===== src/rtl/bus_arb_pkg.sv =====
// Shared types and helpers for the bus select arbiter.
package bus_arb_pkg;

  typedef enum logic {
    ARB_IDLE,
    ARB_OWNED
  } arb_state_e;

  localparam int MAX_N = 64;

  // Clearing the lowest set bit leaves something only if two or more bits were set.
  function automatic logic popcount_gt1(input logic [MAX_N-1:0] v);
    return (v & (v - MAX_N'(1))) != '0;
  endfunction

endpackage


===== src/rtl/bus_onehot_encoder.sv =====
// One-hot to binary index encoder; an all-zero input yields IDLE_CODE.
module bus_onehot_encoder #(
  parameter int N         = 32,
  parameter int W         = $clog2(N),
  parameter int IDLE_CODE = 2**W - 1
) (
  input  logic [N-1:0] onehot,
  output logic [W-1:0] code
);

  // NOTE: every always_comb output gets a default first so no path leaves it unassigned (no latch).
  always_comb begin
    code = '0;
    for (int i = 0; i < N; i++) begin
      if (onehot[i]) code = code | W'(i);
    end
    if (onehot == '0) code = W'(IDLE_CODE);
  end

endmodule


===== src/rtl/bus_select_arbiter.sv =====
// Registered N-way bus arbiter with ownership hold, optional hold limit and multi-drive flag.
// Define BUS_ARB_RR_EN for round-robin selection; otherwise fixed priority (lowest index wins).
module bus_select_arbiter
  import bus_arb_pkg::*;
#(
  parameter int N         = 32,
  parameter int W         = $clog2(N),
  parameter int IDLE_CODE = 2**W - 1,
  parameter int MAX_HOLD  = 0
) (
  input  logic         clk,
  input  logic         reset,
  input  logic [N-1:0] req,
  output logic [N-1:0] grant,
  output logic [W-1:0] code,
  output logic         valid,
  output logic         multi,
  output logic [W:0]   hold_cnt
);

  arb_state_e   state_q, state_d;
  logic [N-1:0] grant_d;
  logic [W-1:0] code_d;
  logic [W:0]   hold_d;
  logic [N-1:0] others;
  logic [W-1:0] start_ptr;
  logic [W-1:0] win;
  logic         owner_req;
  logic         limit_hit;
  logic         new_grant;

  // First set bit of cand, scanning upward from start and wrapping at N-1.
  function automatic logic [W-1:0] pick(input logic [N-1:0] cand, input logic [W-1:0] start);
    logic [W-1:0] w;
    logic         found;
    int           idx;
    w     = '0;
    found = 1'b0;
    for (int k = 0; k < N; k++) begin
      idx = int'(start) + k;
      if (idx >= N) idx = idx - N;
      if (!found && cand[idx]) begin
        w     = W'(idx);
        found = 1'b1;
      end
    end
    return w;
  endfunction

`ifdef BUS_ARB_RR_EN
  logic [W-1:0] rr_ptr_q;
  assign start_ptr = rr_ptr_q;

  always_ff @(posedge clk) begin
    if (reset)          rr_ptr_q <= '0;
    else if (new_grant) rr_ptr_q <= (int'(win) == N - 1) ? '0 : win + 1'b1;
  end
`else
  assign start_ptr = '0;
`endif

  // The registered grant is the current owner's one-hot, so masking it out leaves the contenders.
  assign others    = req & ~grant;
  assign win       = pick(others, start_ptr);
  assign owner_req = |(req & grant);
  assign limit_hit = (MAX_HOLD != 0) && (int'(hold_cnt) == MAX_HOLD);
  assign valid     = (state_q == ARB_OWNED);

  always_comb begin
    state_d   = state_q;
    grant_d   = grant;
    hold_d    = hold_cnt;
    new_grant = 1'b0;
    case (state_q)
      ARB_IDLE: begin
        if (others != '0) begin
          new_grant = 1'b1;
          state_d   = ARB_OWNED;
          hold_d    = (W+1)'(1);
        end
      end
      ARB_OWNED: begin
        if (owner_req && !limit_hit) begin
          if (hold_cnt != '1) hold_d = hold_cnt + 1'b1;
        end else if (others != '0) begin
          new_grant = 1'b1;
          hold_d    = (W+1)'(1);
        end else if (owner_req) begin
          hold_d = (W+1)'(1);
        end else begin
          state_d = ARB_IDLE;
          grant_d = '0;
          hold_d  = '0;
        end
      end
    endcase
    if (new_grant) grant_d = N'(1) << win;
  end

  bus_onehot_encoder #(
    .N         (N),
    .W         (W),
    .IDLE_CODE (IDLE_CODE)
  ) u_enc (
    .onehot (grant_d),
    .code   (code_d)
  );

  // NOTE: sequential state uses non-blocking assignments so all registers update from pre-edge values.
  always_ff @(posedge clk) begin
    if (reset) begin
      state_q  <= ARB_IDLE;
      grant    <= '0;
      code     <= W'(IDLE_CODE);
      multi    <= 1'b0;
      hold_cnt <= '0;
    end else begin
      state_q  <= state_d;
      grant    <= grant_d;
      code     <= code_d;
      multi    <= popcount_gt1(MAX_N'(req));
      hold_cnt <= hold_d;
    end
  end

endmodule


===== config.mk =====
export PLATFORM = ihp-sg13g2
export DESIGN_NAME = bus_select_arbiter
export DESIGN_NICKNAME = d
export VERILOG_FILES = /design/src/rtl/bus_arb_pkg.sv /design/src/rtl/bus_onehot_encoder.sv /design/src/rtl/bus_select_arbiter.sv
export SDC_FILE = /design/constraint.sdc
export NUM_CORES = 1
export LEC_CHECK = 0
export BUFFER_PORTS_ARGS = -buffer_cell sg13g2_buf_4
export CAP_MARGIN = 15
export CORE_AREA = 18 18 130 133
export CTS_BUF_LIST = sg13g2_buf_8 sg13g2_buf_16
export CTS_CLUSTER_SIZE = 8
export DETAILED_ROUTE_END_ITERATION = 10
export DIE_AREA = 0 0 148 151
export HOLD_SLACK_MARGIN = 0.08
export PLACE_DENSITY = 0.77
export SKIP_CTS_REPAIR_TIMING = 1
export SLEW_MARGIN = 20
export SYNTH_ARGS = -nofsm -noshare
export SYNTH_HDL_FRONTEND = slang
export SYNTH_HIERARCHICAL = 1
export SYNTH_SLANG_ARGS = --single-unit

===== constraint.sdc =====
create_clock -name clk -period 2.7 [get_ports clk]
set_input_delay 0.135 -clock clk [delete_from_list [all_inputs] [get_ports clk]]
set_output_delay 0.135 -clock clk [all_outputs]
set_load 0.005 [all_outputs]

Word level (Yosys, flattened, before mapping) --
Index checks and enable logic that the tools add are counted.
Word-level totals: bits in registers 45, output and inout port bits 45, word-level logic and storage cells 194
Cells by class: $add $sub $neg 2, mux-type cells 102, bitwise operators 5, reduce and logical (&&, ||, !) cells 72, eq/ne operators 3, shift-type cells 1
Operators by type and width (count):
- 5-bit two-way mux | 30
- 32-bit two-way mux | 4
- 32-bit AND | 2
- 32-bit by 64-bit AND with 64-bit output | 1
- 64-bit nonzero test | 1
- 1-bit two-way mux | 40
- 32-bit by 1-bit subtractor with 33-bit output (second input constant) | 1
- 32-bit logical NOT | 1
- 4-bit two-way mux | 8
- 32-bit inverter | 1
- 32-bit nonzero test | 1
- 32-bit OR reduction | 1
- 1-bit by 5-bit left shift with 32-bit output (first input constant) | 1
- 1-bit logical AND | 31
- 1-bit logical NOT | 31
- 3-bit two-way mux | 8
- 6-bit two-way mux | 3
- 18-bit OR reduction | 1
- 2-bit two-way mux | 6
- 6-bit case mux with 2 select lines | 1
- 10-bit OR reduction | 1
- 6-bit by 1-bit adder with 6-bit output (second input constant) | 1
- 6-bit inequality test (second input constant) | 1
- 6-bit OR reduction | 1
- 7 further kinds | 8

Depth between registers and ports, before layout --
Gate-level depths: netlist of the first run.
word-level depth 124, gate-level depth with buffers 15, depth with buffers taken out 11

Modules after synthesis --
The synthesis of the first run kept the hierarchy.
Modules (own cells, without submodules):
- bus_select_arbiter | instances 1, cells each 503, area each 6681.8 µm²
- bus_onehot_encoder | instances 1, cells each 33, area each 368.3 µm²

Worst setup path before layout of the first run --
Ideal clock, no wire load.
path kind reg2reg, start point register grant[15], end point register code[3], data required time 2.584 ns, path buffers 2, library setup time 0.116 ns, cell stages (with the launch flop) 14, period minus slack after synthesis 2.014 ns, slack 0.686 ns, arrival 1.898 ns, cells stage by stage dfrbpq_1 inv_1 a221oi_1 and4_1 nand4_1 buf_2 nand2_1 buf_2 o21ai_1 nor4_2 nand4_1 nor4_2 or4_1 or2_1
Between the ends: elaborated cells on any way between the ends 89
RTL lines:
- start: declaration | RTL line bus_select_arbiter.sv:14 | output logic [N-1:0] grant,
- start signal: assignment | RTL line bus_select_arbiter.sv:119 | grant <= grant_d;
- 32-bit inverter | RTL line bus_select_arbiter.sv:63 | assign others = req & ~grant;
- 32-bit AND | RTL line bus_select_arbiter.sv:63
- 1-bit logical AND | RTL line bus_select_arbiter.sv:42 | if (!found && cand[idx]) begin
- 1-bit two-way mux | RTL line bus_select_arbiter.sv:42
- 1-bit logical NOT | RTL line bus_select_arbiter.sv:42
- 1-bit logical AND | RTL line bus_select_arbiter.sv:42
- 1-bit two-way mux | RTL line bus_select_arbiter.sv:42
- 1-bit logical NOT | RTL line bus_select_arbiter.sv:42
- [... 41 more ...]
- 1-bit logical NOT | RTL line bus_select_arbiter.sv:42
- 1-bit logical AND | RTL line bus_select_arbiter.sv:42
- 5-bit two-way mux | RTL line bus_select_arbiter.sv:42
- 1-bit by 5-bit left shift with 32-bit output | RTL line bus_select_arbiter.sv:97 | if (new_grant) grant_d = N'(1) << win;
- 32-bit two-way mux (*) | RTL line bus_select_arbiter.sv:97
- named net grant_d[20] | RTL line bus_select_arbiter.sv:22 | logic [N-1:0] grant_d;
- 32-bit logical NOT (*) | RTL line bus_onehot_encoder.sv:17 | if (onehot == '0) code = W'(IDLE_CODE);
- 10-bit OR reduction (no source line) (*)
- end signal: assignment | RTL line bus_select_arbiter.sv:114 | code <= W'(IDLE_CODE);
- end signal: assignment | RTL line bus_select_arbiter.sv:120 | code <= code_d;
- end: declaration | RTL line bus_select_arbiter.sv:15 | output logic [W-1:0] code,
The timed path passes the listed nets; every way through them passes the cells marked *. A chain may end at the register's enable or synchronous reset.

Worst setup path after layout of the first run --
Same ends and word-level chain as after synthesis.

==> metrics.txt, run 1 <==
post-layout instance area 8510 um2; path class of the lowest-slack min-delay path input pin to flip-flop; Clock Tree Buf Depth 2; Cell Int Power between 1 and 1.5 mW; Clock power frac 27.0%; fill cell total of the finished layout 693; ratio of cells with drive above 1 in the final layout roughly 16%; number of max-fanout violations in the final report 0; area of the multi-input gates ~4200 um2; layout net count between 600 and 700; average vias per placed instance roughly 7; First-pass DRT Iterations 5; number of buffer cells added on primary ports 78; combinational share of power 13.5%; vias in the first global route 4364; outcome completed; leakage power figure 298 nW; weighted congestion reported at the end of routability-driven placement 0.545; Avg Inst Size Synth approximately 13 um2; overall power 1.55 mW; endpoint kind of the worst setup timing path flip-flop; drt wl/cell 28.7 um; DRC errors left 0; All-Layer GR Usage a little under an eighth; Max rail drop VDD about 2.6 mV; top fanout value on the critical path 8; gr ovfl total 0; critical path class flip-flop to flip-flop; commonest non-fill, non-tap cells in the layout 118 x sg13g2_o21ai_1, 78 x sg13g2_buf_4, 45 x sg13g2_dfrbpq_1, 45 x sg13g2_tiehi, 37 x sg13g2_nor2b_1; count of state elements after synthesis 45; pin count of the biggest net entering global routing 9; predominant post-synthesis flop cell sg13g2_dfrbpq_1; effective utilization at floorplan about 56%; area inside the core boundary 12600 um2; # setup viols final 0; Synth-to-Final Area Change 20.7%; Metal4 track demand over resource in global routing less than 1%; y dimension of the die 151 um; overall die area 22300 um2; vias 4644; path depth of the worst reg2reg path 13; worst hold path startpoint reset; cts bufs inserted 9; Worst Tran Pin Value 0.390 ns; WHS Path Cells 2; Synth Instances 536; I/O pin total 79; achievable frequency 400 MHz; wire length of the first global-routing pass ~30000 um; final hold violation count 0; Hold EP grant[0]; DIE WIDTH around 150 um; H-tree depth 3; clock tree from TritonCTS built; Detailed Route Iter0 Violations 436; Flop pwr share 59.5%; routed wire length 19100 um; switching share of power 19.1%; period utilisation layout around 93%; crit path time final approximately 2.5 ns; n_taps 0; arrival time at the worst endpoint 2.56 ns; placed standard-cell area 8250 um2; sum of negative setup slack 0 ns; launching element type of the critical path flip-flop; headroom to the max-slew limit between 80% and 90%; Pins Over Slew Limit 0; final HPWL from detailed placement 15700 um; Max Clock Skew 0.00526 ns; launch point of the worst reg-to-reg path grant[15]; register area share after synthesis 31.3%; number of max-cap violations 0; commonest non-fill, non-tap cell in the layout sg13g2_o21ai_1; switching power 0.296 mW; number of rows in the core area 30; number of distinct library cells after synthesis 35; Clk Latency, worst-skew pair 0.18 ns; total number of clock tree sinks 45; data required time at the worst endpoint 2.76 ns; area used by sequential logic in the layout approximately 2200 um2; antenna viol nets, final 0; area of the mapped netlist just over 7000 um2; RSZ-0062 raised after global routing no; count of inserted antenna diode cells 0; GRT Metal3 Usage ~17%; PwrDens 182 nW/um2; Metal2 GRT Util roughly 30%; clock edge transition at the registers on the reported setup and hold paths around 0.030 ns; library cell used as clock root buffer sg13g2_buf_8; worst reg2reg path endpoint code[3]; antenna violations before repair 0; worst reg2reg setup slack 0.20 ns; most used routing layer Metal2; number of synthesis warnings 4
cells in the mapped netlist (7+ instances only):
| library cell | number | area share (%) |
|---|---|---|
| sg13g2_a21oi_1 | 19 | 2.4 |
| sg13g2_a221oi_1 | 7 | 1.4 |
| sg13g2_a22oi_1 | 16 | 2.5 |
| sg13g2_buf_1 | 15 | 1.5 |
| sg13g2_buf_2 | 18 | 2.3 |
| sg13g2_dfrbpq_1 | 45 | 31 |
| sg13g2_inv_1 | 22 | 1.7 |
| sg13g2_nand2_1 | 26 | 2.7 |
| sg13g2_nand2b_1 | 18 | 2.3 |
| sg13g2_nand3_1 | 15 | 1.9 |
| sg13g2_nand4_1 | 33 | 5.1 |
| sg13g2_nor2_1 | 30 | 3.1 |
| sg13g2_nor2b_1 | 37 | 4.8 |
| sg13g2_nor3_1 | 15 | 1.9 |
| sg13g2_nor4_1 | 22 | 3.4 |
| sg13g2_o21ai_1 | 118 | 15 |
| sg13g2_or2_1 | 10 | 1.3 |
| sg13g2_or4_1 | 11 | 2.3 |
power groups by stage:
stage          Combinational (mW)  Clock [mW]  Sequential (mW)
2_1_floorplan               0.124           0            0.929
3_3_place_gp                0.196           0            0.930
3_5_place_dp                0.202           0            0.930
4_1_cts                     0.203       0.430            0.922
5_1_grt                     0.227       0.460            0.922
6_report                    0.208       0.418            0.922
critical path: stages (launching register included):
cell and delay [ns]:
sg13g2_dfrbpq_1 0.24, sg13g2_inv_1 0.08, sg13g2_a221oi_1 0.27, sg13g2_and4_1 0.25, sg13g2_nand4_1 0.15, sg13g2_nand2_1 0.20, sg13g2_buf_2 0.18, sg13g2_buf_1 0.17
sg13g2_o21ai_1 0.11, sg13g2_nor4_1 0.18, sg13g2_nand2_1 0.13, sg13g2_nor4_2 0.21, sg13g2_or4_1 0.14, sg13g2_or2_1 0.06
routing by layer:
| layer | routed length, um | up-vias |
|---|---|---|
| Metal1 | - | 2207 |
| Metal2 | 9180 | 2123 |
| Metal3 | 8210 | 312 |
| Metal4 | 1660 | 2 |
| Metal5 | 9 | - |
cell families (layout without fill, tap and decap cells):
kind of cell    after synthesis  count (layout)  share of synthesized area [%]
flops                        45              45                           31.3
buf+inv                      67             151                           9.11
other cells                   1              45                          0.103
simple gates                260             260                           37.4
compound gates              163             163                           22.1
worst max path at each step:
| stage | startpoint | end | slack (ns) | cells past startpoint |
|---|---|---|---|---|
| 2_1_floorplan | grant[15] | code[3] | 0.69 | 13 |
| 3_3_place_gp | grant[27] | code[3] | 0.32 | 14 |
| 3_5_place_dp | grant[27] | code[3] | 0.25 | 14 |
| 4_1_cts | grant[27] | code[3] | 0.24 | 14 |
| 5_1_grt | grant[4] | code[3] | 0.003 | 13 |
| 6_report | grant[15] | code[3] | 0.20 | 13 |
flip-flops by register name (all words and copies together), names as in the netlist:
signal and flops:
valid 1, hold_cnt 6, grant 32, code 5, multi 1
cell type report:
cell class,instances,area share (%)
Timing Repair Buffer,117,16.7
Clock buffer,9,2.49
Multi-Input combinational cell,423,49.4
Inverter,22,1.41
Sequential cell,45,25.9
Clock inverter,3,0.192
Tie cell,45,3.84
stage by stage:
step / utilization (%) / setup WS (ns) / hold slack [ns] / std cells
floorplan: - / 0.686 / 0.267 / 580
global placement: 65.4 / 0.323 / 0.309 / 650
detailed placement: 65.4 / 0.255 / 0.317 / 650
CTS: 67.2 / 0.242 / 0.127 / 662
global route: 67.4 / 0.00271 / 0.123 / 664
finish: 67.4 / 0.202 / 0.143 / 664
(Power assumes the default switching activity.)
==> inputs of run 2 (changes only) <==
Settings changed: CORE_AREA 18 18 130 133 to 17 17 129 132, DIE_AREA 0 0 148 151 to 0 0 146 149, SKIP_LAST_GASP set to 1.
==> run 2 against run 1 <==
Against the previous run: sequential share of layout area down 0.11 points; largest power group unchanged; hold slack better by 0.047 ns; highest routed layer unchanged; core utilization up 2.6 points.
==> metrics.txt, run 2 (synthesized netlist as in run 1, its figures left out) <==
gr ovfl total 0 (unchanged); DIE WIDTH 146 um (-1.4%); I/O pin total 79 (unchanged); number of max-fanout violations in the final report 0 (unchanged); data required time at the worst endpoint 2.76 ns (about the same); weighted congestion reported at the end of routability-driven placement 0.534 (-1.9%); Cell Int Power 1.25 mW (about the same); number of max-cap violations 0 (unchanged); max incr delay on CP 0.24 ns (-0.03 ns); number of cells in the finished layout apart from fillers 668 (+0.60%); Crit path top cell by count sg13g2_nand4_1; commonest non-fill, non-tap cells in the layout 118 x sg13g2_o21ai_1, 78 x sg13g2_buf_4, 45 x sg13g2_dfrbpq_1, 45 x sg13g2_tiehi, 41 x sg13g2_buf_1; drt wl/cell 28.4 um (-1.0%); Pins Over Slew Limit 0 (unchanged); PwrDens 184 nW/um2 (+0.90%); Final Hold Slack 0.189 ns (+0.0466 ns); path class of the lowest-slack min-delay path input pin to flip-flop; headroom to the max-slew limit 84.6% (+0.13 points); clock tree from TritonCTS built; overall power 1.57 mW (+1.3%); final hold violation count 0 (unchanged); Clock power frac 28.0% (+1.0 points); area used by sequential logic in the layout 2200 um2 (unchanged); overall die area 21800 um2 (-2.7%); Biggest register grant; commonest non-fill, non-tap cell in the layout sg13g2_o21ai_1; average vias per placed instance 6.75 (-3.5%); top fanout value on the critical path 8 (unchanged); Flop pwr share 58.8% (-0.7 points); switching power 0.316 mW (+6.7%); vias 4508 (-2.9%); arrival time at the worst endpoint 2.54 ns (-0.02 ns); Max Clock Skew 0.00858 ns (+0.00332 ns); clock edge transition at the registers on the reported setup and hold paths 0.04 ns (about the same); n_taps 0 (unchanged); First-pass DRT Iterations 4 (-1); Worst Tran Pin Value 0.387 ns (-0.00328 ns); leakage power figure 269 nW (-9.5%); ratio of cells with drive above 1 in the final layout 16.2% (-0.25 points); y dimension of the die 149 um (-1.3%); count of inserted antenna diode cells 0 (unchanged); All-Layer GR Usage 12.0% (+0.30 points); effective utilization at floorplan 57.8% (+1.9 points); area inside the core boundary 12200 um2 (-3.3%); number of buffer cells added on primary ports 78 (unchanged); vias in the first global route 4385 (+0.48%); routed wire length 19000 um (-0.44%); fill cell total of the finished layout 667 (-3.8%); Clock Tree Buf Depth 2 (unchanged); highest-delay cell along the critical path sg13g2_dfrbpq_1; endpoint kind of the worst setup timing path flip-flop; achievable frequency 403 MHz (+0.73%); crit path time final 2.48 ns (-0.0180 ns); Max rail drop VDD 3.36 mV (+27%); cts bufs inserted 9 (unchanged); Clk Latency, worst-skew pair 0.18 ns (about the same); cell family contributing the most delay on the critical path simple AND/OR/NAND/NOR gates; pin count of the biggest net entering global routing 9 (unchanged); antenna violations before repair 0 (unchanged); total number of clock tree sinks 45 (unchanged); switching share of power 20.1% (+1.0 points); DRC errors left 0 (unchanged); number of rows in the core area 29 (-3.3%); fraction of the core area covered by cells at the end of the flow 70.0% (+2.6 points); largest registers grant x32, hold_cnt x6, code x5; final HPWL from detailed placement 15700 um (-0.14%); # setup viols final 0 (unchanged); cell-by-cell trace of the critical path nand2b_1 -> nand4_1 -> nor3_2 -> nand4_1 -> nand2_1 -> buf_1 -> buf_2 -> buf_1 -> o21ai_1 -> nor4_1 -> and2_1 -> nand4_1 -> or2_1 -> or2_1; combinational share of power 13.2% (-0.3 points); H-tree depth 3 (unchanged); wire length of the first global-routing pass 29600 um (+1.3%); sum of negative setup slack 0 ns (unchanged); library cell used as clock root buffer sg13g2_buf_8; layout net count 701 (+0.57%); placed instance count 654 (+0.62%); antenna viol nets, final 0 (unchanged); RSZ-0062 raised after global routing no; sum of buffers and inverters on the critical path 3 (unchanged); Synth-to-Final Area Change 21.2%; period utilisation layout 91.9% (-0.67 points); critical path class flip-flop to flip-flop; area of the multi-input gates 4220 um2 (+0.26%); Detailed Route Iter0 Violations 473 (+8.5%); number of flip-flops in the largest register 32 (unchanged); outcome completed; launching element type of the critical path flip-flop
run 2: cell types whose count changed in the layout (fill, tap and decap cells not counted):
cell           before  now
sg13g2_nor4_2       7    8
sg13g2_nor4_1      21   20
sg13g2_buf_1       35   41
sg13g2_buf_2        4    2
run 2: power groups by stage:
stage / logic, mW / registers (mW) / clock network, mW
floorplan: 0.124 / 0.929 / 0
global placement: 0.196 / 0.930 / 0
detailed placement: 0.201 / 0.931 / 0
CTS: 0.202 / 0.922 / 0.444
global route: 0.226 / 0.923 / 0.474
finish: 0.207 / 0.922 / 0.439
run 2: layout make-up:
class	instances	area share (%)
timing repair buffer	121	16.9
tie	45	3.82
clock buffer	9	2.48
sequential	45	25.8
inverter	22	1.40
clock inverter	3	0.191
multi-input combinational	423	49.4
run 2: worst min-delay path: stages:
cell and delay (ns):
sg13g2_buf_4 0.08, sg13g2_nand4_1 0.06, sg13g2_o21ai_1 0.06
run 2: worst paths after layout:
path          startpoint  slack [ns]  cells after the start           to
min              req[19]        0.19                      3    grant[19]
max             grant[4]        0.22                     14      code[1]
min reg2reg  hold_cnt[3]        0.33                      2  hold_cnt[3]
max reg2reg     grant[4]        0.22                     14      code[1]
run 2: through the flow:
stage / setup slack, ns / area, um2
2_1_floorplan: 0.686 / 7370
3_3_place_gp: 0.269 / 8280
3_5_place_dp: 0.174 / 8280
4_1_cts: 0.157 / 8510
5_1_grt: 0.0463 / 8550
6_report: 0.220 / 8550
run 2: layer usage:
metal   track usage, %  vias up  routed length, um
Metal1               -     2212                  -
Metal2            30.1     2032               8960
Metal3            18.7      262               8530
Metal4           0.716        2               1480
Metal5               0        -                 10
